==> src/rtl/tdm_mult_scheduler.sv <==
// Round-robin, burst-owning arbiter that time-shares one pipelined unsigned
// multiplier among NCH FIFO read channels and returns channel-tagged products.
module tdm_mult_scheduler #(
  parameter int  NCH       = 4,
  parameter int  WIDTH     = 8,
  parameter int  MULT_LAT  = 3,
  parameter int  BURST_MAX = 16,
  localparam int CHW       = (NCH > 1) ? $clog2(NCH) : 1
) (
  input  logic                 rd_clk,
  input  logic                 rst,
  input  logic [NCH-1:0]       req,
  input  logic [NCH*WIDTH-1:0] a,
  input  logic [NCH*WIDTH-1:0] b,
  output logic [NCH-1:0]       gnt,
  output logic                 busy,
  output logic                 res_valid,
  output logic [CHW-1:0]       res_ch,
  output logic [2*WIDTH-1:0]   res_data
);
  localparam int BW = $clog2(BURST_MAX + 1);
  localparam int PW = 2 * WIDTH;

  typedef enum logic {S_IDLE, S_OWN} state_t;

  state_t         state_q, state_d;
  logic [CHW-1:0] owner_q, owner_d;
  logic [CHW-1:0] ptr_q, ptr_d;
  logic [BW-1:0]  beat_cnt_q, beat_cnt_d;
  logic [CHW-1:0] gidx;
  logic [CHW-1:0] owner_nxt;
  logic [NCH-1:0] others;
  logic [NCH-1:0] pool;
  logic           issue;

  function automatic logic [CHW-1:0] rr_pick(input logic [NCH-1:0] m,
                                             input logic [CHW-1:0] p);
    logic [CHW-1:0] r;
    logic           hit;
    int             idx;
    r   = '0;
    hit = 1'b0;
    for (int k = 0; k < NCH; k++) begin
      idx = (int'(p) + k) % NCH;
      if (!hit && m[idx]) begin
        r   = CHW'(idx);
        hit = 1'b1;
      end
    end
    return r;
  endfunction

  function automatic logic [CHW-1:0] inc_mod(input logic [CHW-1:0] v);
    return (int'(v) == NCH - 1) ? '0 : v + 1'b1;
  endfunction

  always_comb begin
    state_d    = state_q;
    owner_d    = owner_q;
    ptr_d      = ptr_q;
    beat_cnt_d = beat_cnt_q;
    gidx       = owner_q;
    issue      = 1'b0;
    owner_nxt  = inc_mod(owner_q);
    others     = req;
    others[owner_q] = 1'b0;
    // The retiring owner only wins again when nobody else is asking.
    pool       = (|others) ? others : req;
    case (state_q)
      S_IDLE: begin
        if (|req) begin
          gidx       = rr_pick(req, ptr_q);
          issue      = 1'b1;
          owner_d    = gidx;
          beat_cnt_d = BW'(1);
          state_d    = S_OWN;
        end
      end
      S_OWN: begin
        if (req[owner_q] && (beat_cnt_q < BW'(BURST_MAX))) begin
          issue      = 1'b1;
          beat_cnt_d = beat_cnt_q + 1'b1;
        end else begin
          ptr_d = owner_nxt;
          if (|pool) begin
            gidx       = rr_pick(pool, owner_nxt);
            issue      = 1'b1;
            owner_d    = gidx;
            beat_cnt_d = BW'(1);
          end else begin
            state_d = S_IDLE;
          end
        end
      end
      default: state_d = S_IDLE;
    endcase
    if (rst) issue = 1'b0;
    gnt = '0;
    if (issue) gnt[gidx] = 1'b1;
  end

  always_ff @(posedge rd_clk) begin
    if (rst) begin
      state_q    <= S_IDLE;
      owner_q    <= '0;
      ptr_q      <= '0;
      beat_cnt_q <= '0;
    end else begin
      state_q    <= state_d;
      owner_q    <= owner_d;
      ptr_q      <= ptr_d;
      beat_cnt_q <= beat_cnt_d;
    end
  end

  assign busy = (state_q == S_OWN);

  logic [WIDTH-1:0] a_p0_q, b_p0_q;
  logic [PW-1:0]    mult_p0;
  logic             vld_q  [0:MULT_LAT];
  logic [CHW-1:0]   ch_q   [0:MULT_LAT];
  logic [PW-1:0]    prod_q [1:MULT_LAT];
  logic [PW-1:0]    prod_d [1:MULT_LAT];

  // Stage 0: operands of the granted channel; bubbles carry don't-care data.
  always_ff @(posedge rd_clk) begin
    a_p0_q  <= a[int'(gidx)*WIDTH +: WIDTH];
    b_p0_q  <= b[int'(gidx)*WIDTH +: WIDTH];
    ch_q[0] <= gidx;
  end

  assign mult_p0 = PW'(a_p0_q) * PW'(b_p0_q);

  always_ff @(posedge rd_clk) begin
    if (rst) begin
      for (int k = 0; k <= MULT_LAT; k++) vld_q[k] <= 1'b0;
    end else begin
      vld_q[0] <= issue;
      for (int k = 1; k <= MULT_LAT; k++) vld_q[k] <= vld_q[k-1];
    end
  end

  // Stages 1..MULT_LAT: product pipeline; the last stage is the held output.
  for (genvar k = 1; k <= MULT_LAT; k++) begin : g_stage
    if (k == 1) begin : g_first
      assign prod_d[k] = mult_p0;
    end else begin : g_next
      assign prod_d[k] = prod_q[k-1];
    end
    if (k < MULT_LAT) begin : g_mid
      always_ff @(posedge rd_clk) begin
        prod_q[k] <= prod_d[k];
        ch_q[k]   <= ch_q[k-1];
      end
    end else begin : g_out
      always_ff @(posedge rd_clk) begin
        if (rst) begin
          prod_q[k] <= '0;
          ch_q[k]   <= '0;
        end else if (vld_q[k-1]) begin
          prod_q[k] <= prod_d[k];
          ch_q[k]   <= ch_q[k-1];
        end
      end
    end
  end

  assign res_valid = vld_q[MULT_LAT];
  assign res_ch    = ch_q[MULT_LAT];
  assign res_data  = prod_q[MULT_LAT];

endmodule
==> config.mk <==
export PLATFORM = ihp-sg13g2
export DESIGN_NAME = tdm_mult_scheduler
export DESIGN_NICKNAME = d
export VERILOG_FILES = /design/src/rtl/tdm_mult_scheduler.sv
export SDC_FILE = /design/constraint.sdc
export NUM_CORES = 1
export LEC_CHECK = 0
export BUFFER_PORTS_ARGS = -buffer_cell sg13g2_buf_2
export CAP_MARGIN = 20
export CORE_ASPECT_RATIO = 0.8
export CORE_MARGIN = 20
export CORE_UTILIZATION = 48
export DETAILED_ROUTE_END_ITERATION = 16
export HOLD_SLACK_MARGIN = 0.02
export PLACE_DENSITY = 0.74
export SLEW_MARGIN = 25
export SYNTH_ARGS = -nofsm -noshare
export SYNTH_HDL_FRONTEND = slang
export SYNTH_SLANG_ARGS = --single-unit
export TNS_END_PERCENT = 100
==> constraint.sdc <==
create_clock -name rd_clk -period 4.2 [get_ports rd_clk]
set_input_delay 0.42 -clock rd_clk [delete_from_list [all_inputs] [get_ports rd_clk]]
set_output_delay 0.42 -clock rd_clk [all_outputs]
set_load 0.05 [all_outputs]
==> impl_metrics.ini, run 1 <==
[sta]
timing.final.ws_setup_ns = 1.08
finalHoldViolations = 0
rsz0062_at_grt = false
worst_clock_skew_ns = 0.00880
min_period_ns = 3.12
max_slew_margin_pct = 68.0
setup_viol = 0
setup_tns_ns = 0
worstMarginPinSlew_ns = 0.802
min_period_over_period_pct = 74.4
drv_fanout = 1
slew_violations = 0
fmax_ghz = 0.320

[clock_network]
cts_setup_buffers = 0
ctsHoldBuffers = 0
clk_latency_ns = 0.30
path_clk_slew_ns = 0.03
cts_max_path_buffers = 2
cts.sinks = 86
cts_buffers = 17
cts_root_buffer = buf_8
cts_tree = done
cts_max_level = 4
cts_resized = 0

[pwr]
power.density_nw_per_um2 = 378
p_sw_mw = 1.81
leakage_nw = 662
combPwrFrac_pct = 52.3
p_clk_share_pct = 16.6
internal_power_mw = 3.20
switching_share_pct = 36.1
sequentialPowerShare_pct = 31.1
vdd.ir_drop.worst_mv = 10.1

[critical_path]
endpoint_kind = register
worstPathMaxFanout = 8
required_ns = 4.38
crit_path_start_kind = register
cp-startpoint = b_p0_q[2]
reg2reg_from = b_p0_q[2]
worstSetupPathType = register to register
arrival_ns = 3.30

[global_route]
grt_pass1_vias = 5602
grt_max_degree = 17
grt_first_pass_wirelength_mm = 32.6
grt_antenna_before_repair = 0
grt.total_usage_pct = 7.32
grt_overflow = 0

[logic_synthesis]
synth_area_um2 = 11300
synth.area.top_cells = dfrbpq_1 37%, xnor2_1 8.1%, nand2_1 6.8%, mux4_1 5.7%, a21oi_1 4.7%
synth_cells = 751
syn_avg_cell_area_um2 = 15.1
ys_top_cells_by_count = 106 x nand2_1, 86 x dfrbpq_1, 63 x xnor2_1, 58 x a21oi_1, 56 x o21ai_1
synth_xor_area_share_pct = 11.7
synth_ff_type = dfrbpq_1
synth_warnings = 2
synth.area.mux_share_pct = 7.01
synthSimpleGateAreaFrac_pct = 23.8
synth_compound_area_share_pct = 13.7
ys_ff_latch = 86
yosysUniqueCellTypes = 37
synth_top_area_share_pct = 37.3
synth_comb_area_leader = simple AND/OR/NAND/NOR gates
synthDominantAreaCellType = dfrbpq_1
seq_area_frac_synth_pct = 37.3
yosysMostFrequentCell = nand2_1

[floorplan]
die_h_um = 177
num_rows = 35
coreArea_um2 = 22700
die_x_um = 212
initial_core_util_pct = 49.9
die-area_um2 = 37500
io_pins = 94
taps = 0

[place]
place_ws_ns = 1.07
hpwl_mm = 16.1
gp_congestion = 0.604
portBuffers = 93

[job]
max_cap_viol_count = 0

[routing]
via_per_inst = 5.63
drtIter0Drc = 218
antenna_left = 0
routedWlPerCell_um = 21.0
wl_metal3_mm = 9.98
firstDrtPassIters = 4
num_vias = 5275
post-route-drc-count = 0
wl_metal4_um = 293
metal2Wirelength_mm = 9.40
wl_mm = 19.7

[cells_and_area]
multi_input_area_um2 = 6360
fill_cells = 1250
seq_area_um2 = 4210
insertedDiodeCount = 0
nets = 999
drive_gt1_share_pct = 13.4
area_growth_pct = 17.2

[hold_path]
hold_path.class = register to register
hp-start = prod_q[0][16]

[status]
status = complete, but fails checks
failed_checks = max-fanout violations
[worst max-delay path: stages (launching register included)]
cell	delay, ns
dfrbpq_1	0.25
buf_1	0.16
buf_1	0.21
nand2_1	0.22
nor3_1	0.30
nand2b_1	0.14
nand2b_1	0.06
a221oi_1	0.15
xnor2_1	0.13
nand2_1	0.06
nand2_1	0.12
a221oi_1	0.30
or2_2	0.18
nor2_2	0.04
o21ai_1	0.24
a21oi_2	0.14
o21ai_1	0.11
a21oi_1	0.09
xnor2_1	0.10
[area by class of cell]
| cell class | count | area share [%] |
|---|---|---|
| clock buffer | 17 | 5.66 |
| clock inverter | 10 | 0.411 |
| inverter | 24 | 1.00 |
| multi-input combinational | 584 | 48.0 |
| sequential | 86 | 31.8 |
| tie | 86 | 4.71 |
| timing repair buffer | 130 | 8.40 |
[cell usage in the layout (no fill, tap or decap), drive strengths merged, types with 9 or more instances in the layout]
cell type  netlist  routed
a21o            10      10
a21oi           62      62
a221oi          11      11
a22oi           16      16
and2            18      18
buf             56     147
dfrbpq          86      86
inv             24      34
mux4            17      17
nand2          112     112
nand2b          32      32
nand3           14      14
nor2            56      56
nor2b           15      15
nor3            16      16
nor4             9       9
o21ai           56      56
or2             16      16
tiehi            1      86
xnor2           63      63
xor2            28      28
[sequential cells by signal (all words and copies together), names as in the netlist]
register / count
prod_q: 48
a_p0_q: 8
b_p0_q: 8
ch_q: 8
beat_cnt_q: 5
vld_q: 4
owner_q: 2
ptr_q: 2
busy: 1
[metrics by stage]
step,power (mW),hold slack [ns],instances,area [um2],util (%)
2_1_floorplan,3.77,0.184,836,11900,-
6_report,5.01,0.192,937,13200,58.4
3_5_place_dp,4.17,0.185,910,12400,54.9
5_1_grt,5.40,0.185,937,13200,58.4
3_3_place_gp,4.08,0.184,910,12400,54.9
4_1_cts,5.02,0.160,937,13200,58.4
[per-layer routing]
layer	part of all wire (%)	track usage, %	up-vias
Metal5	0	0	-
Metal1	-	-	2909
Metal3	51	13.2	59
Metal4	1.5	0	0
Metal2	48	16.4	2307
[worst paths after layout]
path / endpoint / slack (ns) / depth (start not counted)
hold reg to reg: prod_q[0][32] / 0.19 / 0
setup / recovery: prod_q[0][30] / 1.08 / 18
hold / removal: prod_q[0][32] / 0.19 / 0
setup reg to reg: prod_q[0][30] / 1.08 / 18
[kinds of logic after synthesis]
kind of cell,count (synthesis)
flip-flops,86
AND/OR/NAND/NOR,313
other,1
AO/OA/AOI/OAI,155
XOR/XNOR,91
buffers and inverters,80
multiplexers,25
[power by group through the flow]
stage	Combinational (mW)	Clock (mW)	Sequential (mW)
3_5_place_dp	2.60	0	1.57
2_1_floorplan	2.24	0	1.53
3_3_place_gp	2.52	0	1.56
6_report	2.62	0.833	1.56
5_1_grt	2.95	0.884	1.57
4_1_cts	2.61	0.854	1.56
(Power assumes the default switching activity.)
==> run 2: changes to the inputs <==
- ABC_AREA: unset -> 1
- PLACE_DENSITY: 0.74 -> 0.77
- clock period: 4.2 -> 2.7 ns (I/O delays scaled with it)
==> run 2 against run 1 <==
The flow still finishes with violations (max-fanout violations). Final area decreased by 4.3%. Worst hold slack got worse by 0.028 ns. Flip-flop and latch count unchanged. Routed wire length decreased by 9.4%. Register-to-register slack got worse by 0.80 ns. Count of clock-buffer cells in the layout unchanged. Global-route usage decreased by 0.39 points. Via count decreased by 3.7%. Sequential share of layout area increased by 1.5 points. Critical path depth increased by 7. Area after synthesis decreased by 6.3%. Cell count increased by 6.2%. Critical path type unchanged.
==> impl_metrics.ini, run 2 <==
[routing]
post-route-drc-count = 0
antenna_left = 0
drtIter0Drc = 203
via_per_inst = 5.11
firstDrtPassIters = 4
routedWlPerCell_um = 17.9
num_vias = 5081
wl_mm = 17.8

[logic_synthesis]
yosysUniqueCellTypes = 31
syn_avg_cell_area_um2 = 13.3
synthDominantAreaCellType = dfrbpq_1
seq_area_frac_synth_pct = 39.8
synth_xor_area_share_pct = 11.4
synth.area.mux_share_pct = 0
synth_area_um2 = 10600
synth_ff_type = dfrbpq_1
synth_compound_area_share_pct = 10.3
synth_comb_area_leader = simple AND/OR/NAND/NOR gates
ys_ff_latch = 86
synth.area.top_cells = dfrbpq_1 40%, nand2_1 13%, xnor2_1 6.3%, nand3_1 5.3%, xor2_1 5.1%
ys_top_cells_by_count = 188 x nand2_1, 97 x inv_1, 86 x dfrbpq_1, 62 x nand3_1, 54 x nor2_1
synthSimpleGateAreaFrac_pct = 29.8
yosysMostFrequentCell = nand2_1
synth_cells = 794
synth_top_area_share_pct = 39.8
synth_warnings = 2

[critical_path]
worst-r2r-setup-slack_ns = 0.28
reg2reg_to = prod_q[0][30]
arrival_ns = 2.59
worstPathMaxFanout = 8
rr_worst_depth = 25
required_ns = 2.87
endpoint_kind = register
reg2reg_from = a_p0_q[1]
worstSetupPathType = register to register
crit_path_start_kind = register

[floorplan]
die_x_um = 206
initial_core_util_pct = 49.8
taps = 0
coreArea_um2 = 21300
io_pins = 94
num_rows = 34
die-area_um2 = 35600
die_h_um = 173

[sta]
min_period_ns = 2.42
slew_violations = 0
worstMarginPinSlew_ns = 0.293
fmax_ghz = 0.413
rsz0062_at_grt = true
worst_clock_skew_ns = 0.0109
finalHoldViolations = 0
timing.final.ws_setup_ns = 0.278
drv_fanout = 1
whs_ns = 0.164
setup_viol = 0
max_slew_margin_pct = 88.3
min_period_over_period_pct = 89.7

[hold_path]
hold_depth = 2
hp-start = rst
hold_path.class = input port to register
hold_path_end = busy

[cells_and_area]
area_growth_pct = 19.7
insertedDiodeCount = 0
largest_reg_flops = 48
regMostFlops = prod_q
drive_gt1_share_pct = 16.0
most-common-layout-cells = 187 x nand2_1, 107 x inv_1, 94 x buf_2
fin_area_um2 = 12700
final_common_cell = nand2_1
nets = 1057

[place]
portBuffers = 93
place_ws_ns = 0.267
hpwl_mm = 14.6
gp_congestion = 0.634
place_area_um2 = 11800

[global_route]
grt_antenna_before_repair = 0
grt_first_pass_wirelength_mm = 29.4
grt_pass1_vias = 5182
grt_overflow = 0
grt.total_usage_pct = 6.93
grt_max_degree = 17

[clock_network]
cts_root_buffer = buf_8
cts_buffers = 17
cts_tree = done
path_clk_slew_ns = 0.03
cts_max_level = 4
cts.sinks = 86
clk_latency_ns = 0.30
cts_max_path_buffers = 2

[job]
max_cap_viol_count = 0

[status]
status = complete, but fails checks
failed_checks = max-fanout violations
==> run 2: changes by cell type in the layout (fill, tap and decap cells not counted), moves of 13 or more <==
cell / delta
a21oi_1: -25
inv_1: +74
mux4_1: -17
nand2_1: +81
nand2_2: +25
nand2b_1: -19
nand3_1: +48
o21ai_1: -19
or2_1: -13
xnor2_1: -17
==> run 2: final cells by class <==
type / count / area, um2
clock buffer: 17 / 749
tie: 86 / 624
timing repair buffer: 119 / 1030
sequential: 86 / 4220
multi-input combinational: 579 / 5460
clock inverter: 10 / 54.4
fill: 1183 / 8600
inverter: 98 / 535
==> run 2: how the worst max path moves through the flow <==
| stage | start | to | slack [ns] | depth (start not counted) |
|---|---|---|---|---|
| floorplan | a_p0_q[1] | prod_q[0][30] | 0.54 | 24 |
| global placement | a_p0_q[1] | prod_q[0][30] | 0.32 | 23 |
| detailed placement | a_p0_q[1] | prod_q[0][30] | 0.27 | 24 |
| CTS | a_p0_q[1] | prod_q[0][30] | 0.21 | 23 |
| global route | a_p0_q[1] | prod_q[0][30] | -0.02 | 27 |
| finish | a_p0_q[1] | prod_q[0][30] | 0.28 | 25 |
==> run 2: through the flow <==
| stage | utilization, % | setup TNS, ns | cells |
|---|---|---|---|
| 2_1_floorplan | - | 0 | 879 |
| 3_3_place_gp | 55.4 | 0 | 961 |
| 3_5_place_dp | 55.4 | 0 | 961 |
| 4_1_cts | 59.2 | 0 | 988 |
| 5_1_grt | 59.6 | -0.0300 | 995 |
| 6_report | 59.6 | 0 | 995 |
==> run 2: critical path: stages (launching register included) <==
cell,delay (ns)
dfrbpq_2,0.24
nand2_2,0.09
xnor2_1,0.13
buf_2,0.10
xnor2_1,0.12
nand2_2,0.06
nand3_1,0.13
buf_1,0.10
nand3_1,0.05
nand3_1,0.14
and2_1,0.12
xnor2_1,0.14
xnor2_1,0.16
nand2_2,0.07
nand2_2,0.05
nand2_2,0.05
nand2_2,0.04
nand2_2,0.05
nand3_1,0.06
nand3_1,0.09
nand2_2,0.06
nand2_2,0.07
nand2_2,0.05
nand2_2,0.04
nand2_1,0.03
nand2_1,0.04
==> run 2: routing by layer <==
| metal | vias to the layer above | routed length (um) | track usage [%] |
|---|---|---|---|
| Metal3 | 72 | 8940 | 12.6 |
| Metal2 | 2135 | 8520 | 15.3 |
| Metal5 | - | 0 | 0 |
| Metal4 | 0 | 361 | 0 |
| Metal1 | 2874 | - | - |
==> run 2: kinds of logic after synthesis <==
family          after synthesis
compound gates              109
simple gates                387
other cells                   1
flops                        86
buf+inv                     128
xor+xnor                     83
==> run 2: what timing repair did <==
item	CTS	global route
setup buffers	0	7
hold buffers	0	0
resized for setup	0	9
endpoints found under the setup margin	0	4
hold endpoints to repair	0	0
Power of run 2 is left out: the tool's default activity adds up to more than one toggle a clock period on the data nets, which glitch-free logic cannot reach.
==> run 3: changes to the inputs <==
- PLACE_DENSITY: 0.77 -> 0.74
- clock period: 2.7 -> 2.75 ns (I/O delays scaled with it)
==> run 3 against run 2 <==
Sequential share of layout area rose by 0.16 points. The run still ends with max-fanout violations unresolved. Register-to-register slack improved by 0.02 ns. Routed wire length fell by 0.84%. Highest routed layer is now Metal5. Via count fell by 1.7%. Cell count fell by 0.70%. Global-route usage fell by 0.17 points.
==> impl_metrics.ini, run 3 (same netlist as run 2, synthesis figures left out) <==
[critical_path]
worst-r2r-setup-slack_ns = 0.30
worstPathMaxFanout = 8
reg2reg_to = prod_q[0][30]
endpoint_kind = register
cp_slowest_cell = dfrbpq_1
slowest_delay_ns = 0.31
reg2reg_from = a_p0_q[4]
crit_path_end = prod_q[0][30]
critPathBufInv = 0
cp.depth = 21
crit_top_cell = nand2_2
crit_path_start_kind = register
worstPathCellList = nand2_1 -> o21ai_1 -> xnor2_1 -> xnor2_1 -> xnor2_1 -> xor2_1 -> xnor2_1 -> xnor2_1 -> nand2_2 -> nand2_2 -> nand2_2 -> nand2_2 -> nand2_2 -> nand3_1 -> nand3_1 -> nand2_2 -> nand2_2 -> nand2_2 -> nand2_2 -> nand2_1 -> nand2_1
arrival_ns = 2.63
required_ns = 2.92
worstSetupPathType = register to register
cp-startpoint = a_p0_q[4]
critical_path.top_delay_family = XOR/XNOR gates
rr_worst_depth = 21

[place]
portBuffers = 93
gp_congestion = 0.633
hpwl_mm = 14.3

[sta]
worstMarginPinSlew_ns = 0.250
min_period_ns = 2.45
whs_ns = 0.166
fmax_ghz = 0.407
setup_tns_ns = 0
finalHoldViolations = 0
slew_violations = 0
max_slew_margin_pct = 90.0
rsz0062_at_grt = false
setup_viol = 0
drv_fanout = 1
min_period_over_period_pct = 89.3
worst_clock_skew_ns = 0.0128

[floorplan]
die-area_um2 = 35600
taps = 0
die_h_um = 173
io_pins = 94
num_rows = 34
coreArea_um2 = 21300
die_x_um = 206
initial_core_util_pct = 49.8

[routing]
num_vias = 4993
post-route-drc-count = 0
routedWlPerCell_um = 17.9
drtIter0Drc = 180
firstDrtPassIters = 4
via_per_inst = 5.05
wl_mm = 17.7
antenna_left = 0

[global_route]
grt_antenna_before_repair = 0
grt_pass1_vias = 5191
grt_overflow = 0
grt_max_degree = 17
grt.total_usage_pct = 6.76
grt_first_pass_wirelength_mm = 28.7

[cells_and_area]
area_growth_pct = 19.1
nets = 1050
final_common_cell = nand2_1
largest_reg_flops = 48
insertedDiodeCount = 0
drive_gt1_share_pct = 15.6
most-common-layout-cells = 188 x nand2_1, 107 x inv_1, 93 x buf_2
postLayoutCoreUtil_pct = 59.3
regMostFlops = prod_q

[clock_network]
cts_root_buffer = buf_8
clk_latency_ns = 0.30
ctsHoldBuffers = 0
cts_tree = done
cts_max_path_buffers = 2
path_clk_slew_ns = 0.03
cts_max_level = 4
cts_buffers = 17
cts.sinks = 86

[job]
max_cap_viol_count = 0

[status]
status = complete, but fails checks
failed_checks = max-fanout violations

[hold_path]
hold_path.class = input port to register
[run 3: routing by layer]
layer   part of all wire [%]  global-route usage (%)  routed length (um)
Metal2                    47                    14.0                8240
Metal3                    52                    13.0                9100
Metal4                   1.7                       0                 302
Metal5                  0.16                       0                  29
[run 3: worst min path at each step]
stage	start	endpoint	slack (ns)	depth (start not counted)
global placement	ch_q[0][1]	ch_q[1][1]	0.18	0
floorplan	ch_q[0][0]	ch_q[1][0]	0.18	0
CTS	rst	busy	0.15	2
global route	a[10]	a_p0_q[2]	0.18	3
finish	rst	busy	0.17	2
detailed placement	prod_q[0][26]	prod_q[0][42]	0.18	0
[run 3: layout make-up]
type | instances | area [um2]
timing repair buffer | 112 | 982
multi-input combinational | 579 | 5450
inverter | 98 | 535
clock buffer | 17 | 749
tie | 86 | 624
sequential | 86 | 4220
fill | 1176 | 8670
clock inverter | 10 | 54.4
[run 3: through the flow]
step	area [um2]	setup slack, ns	instances
6_report	12600	0.295	988
3_5_place_dp	11800	0.301	960
3_3_place_gp	11800	0.361	960
5_1_grt	12600	0.00411	988
2_1_floorplan	11200	0.594	879
4_1_cts	12600	0.264	987
[run 3: repair_timing]
item / in CTS / in global routing
setup endpoints to repair: 0 / 3
gates resized for setup: 0 / 5
setup buffers: 0 / 1
endpoints found under the hold margin: 0 / 0
Power of run 3 is left out for the same reason.
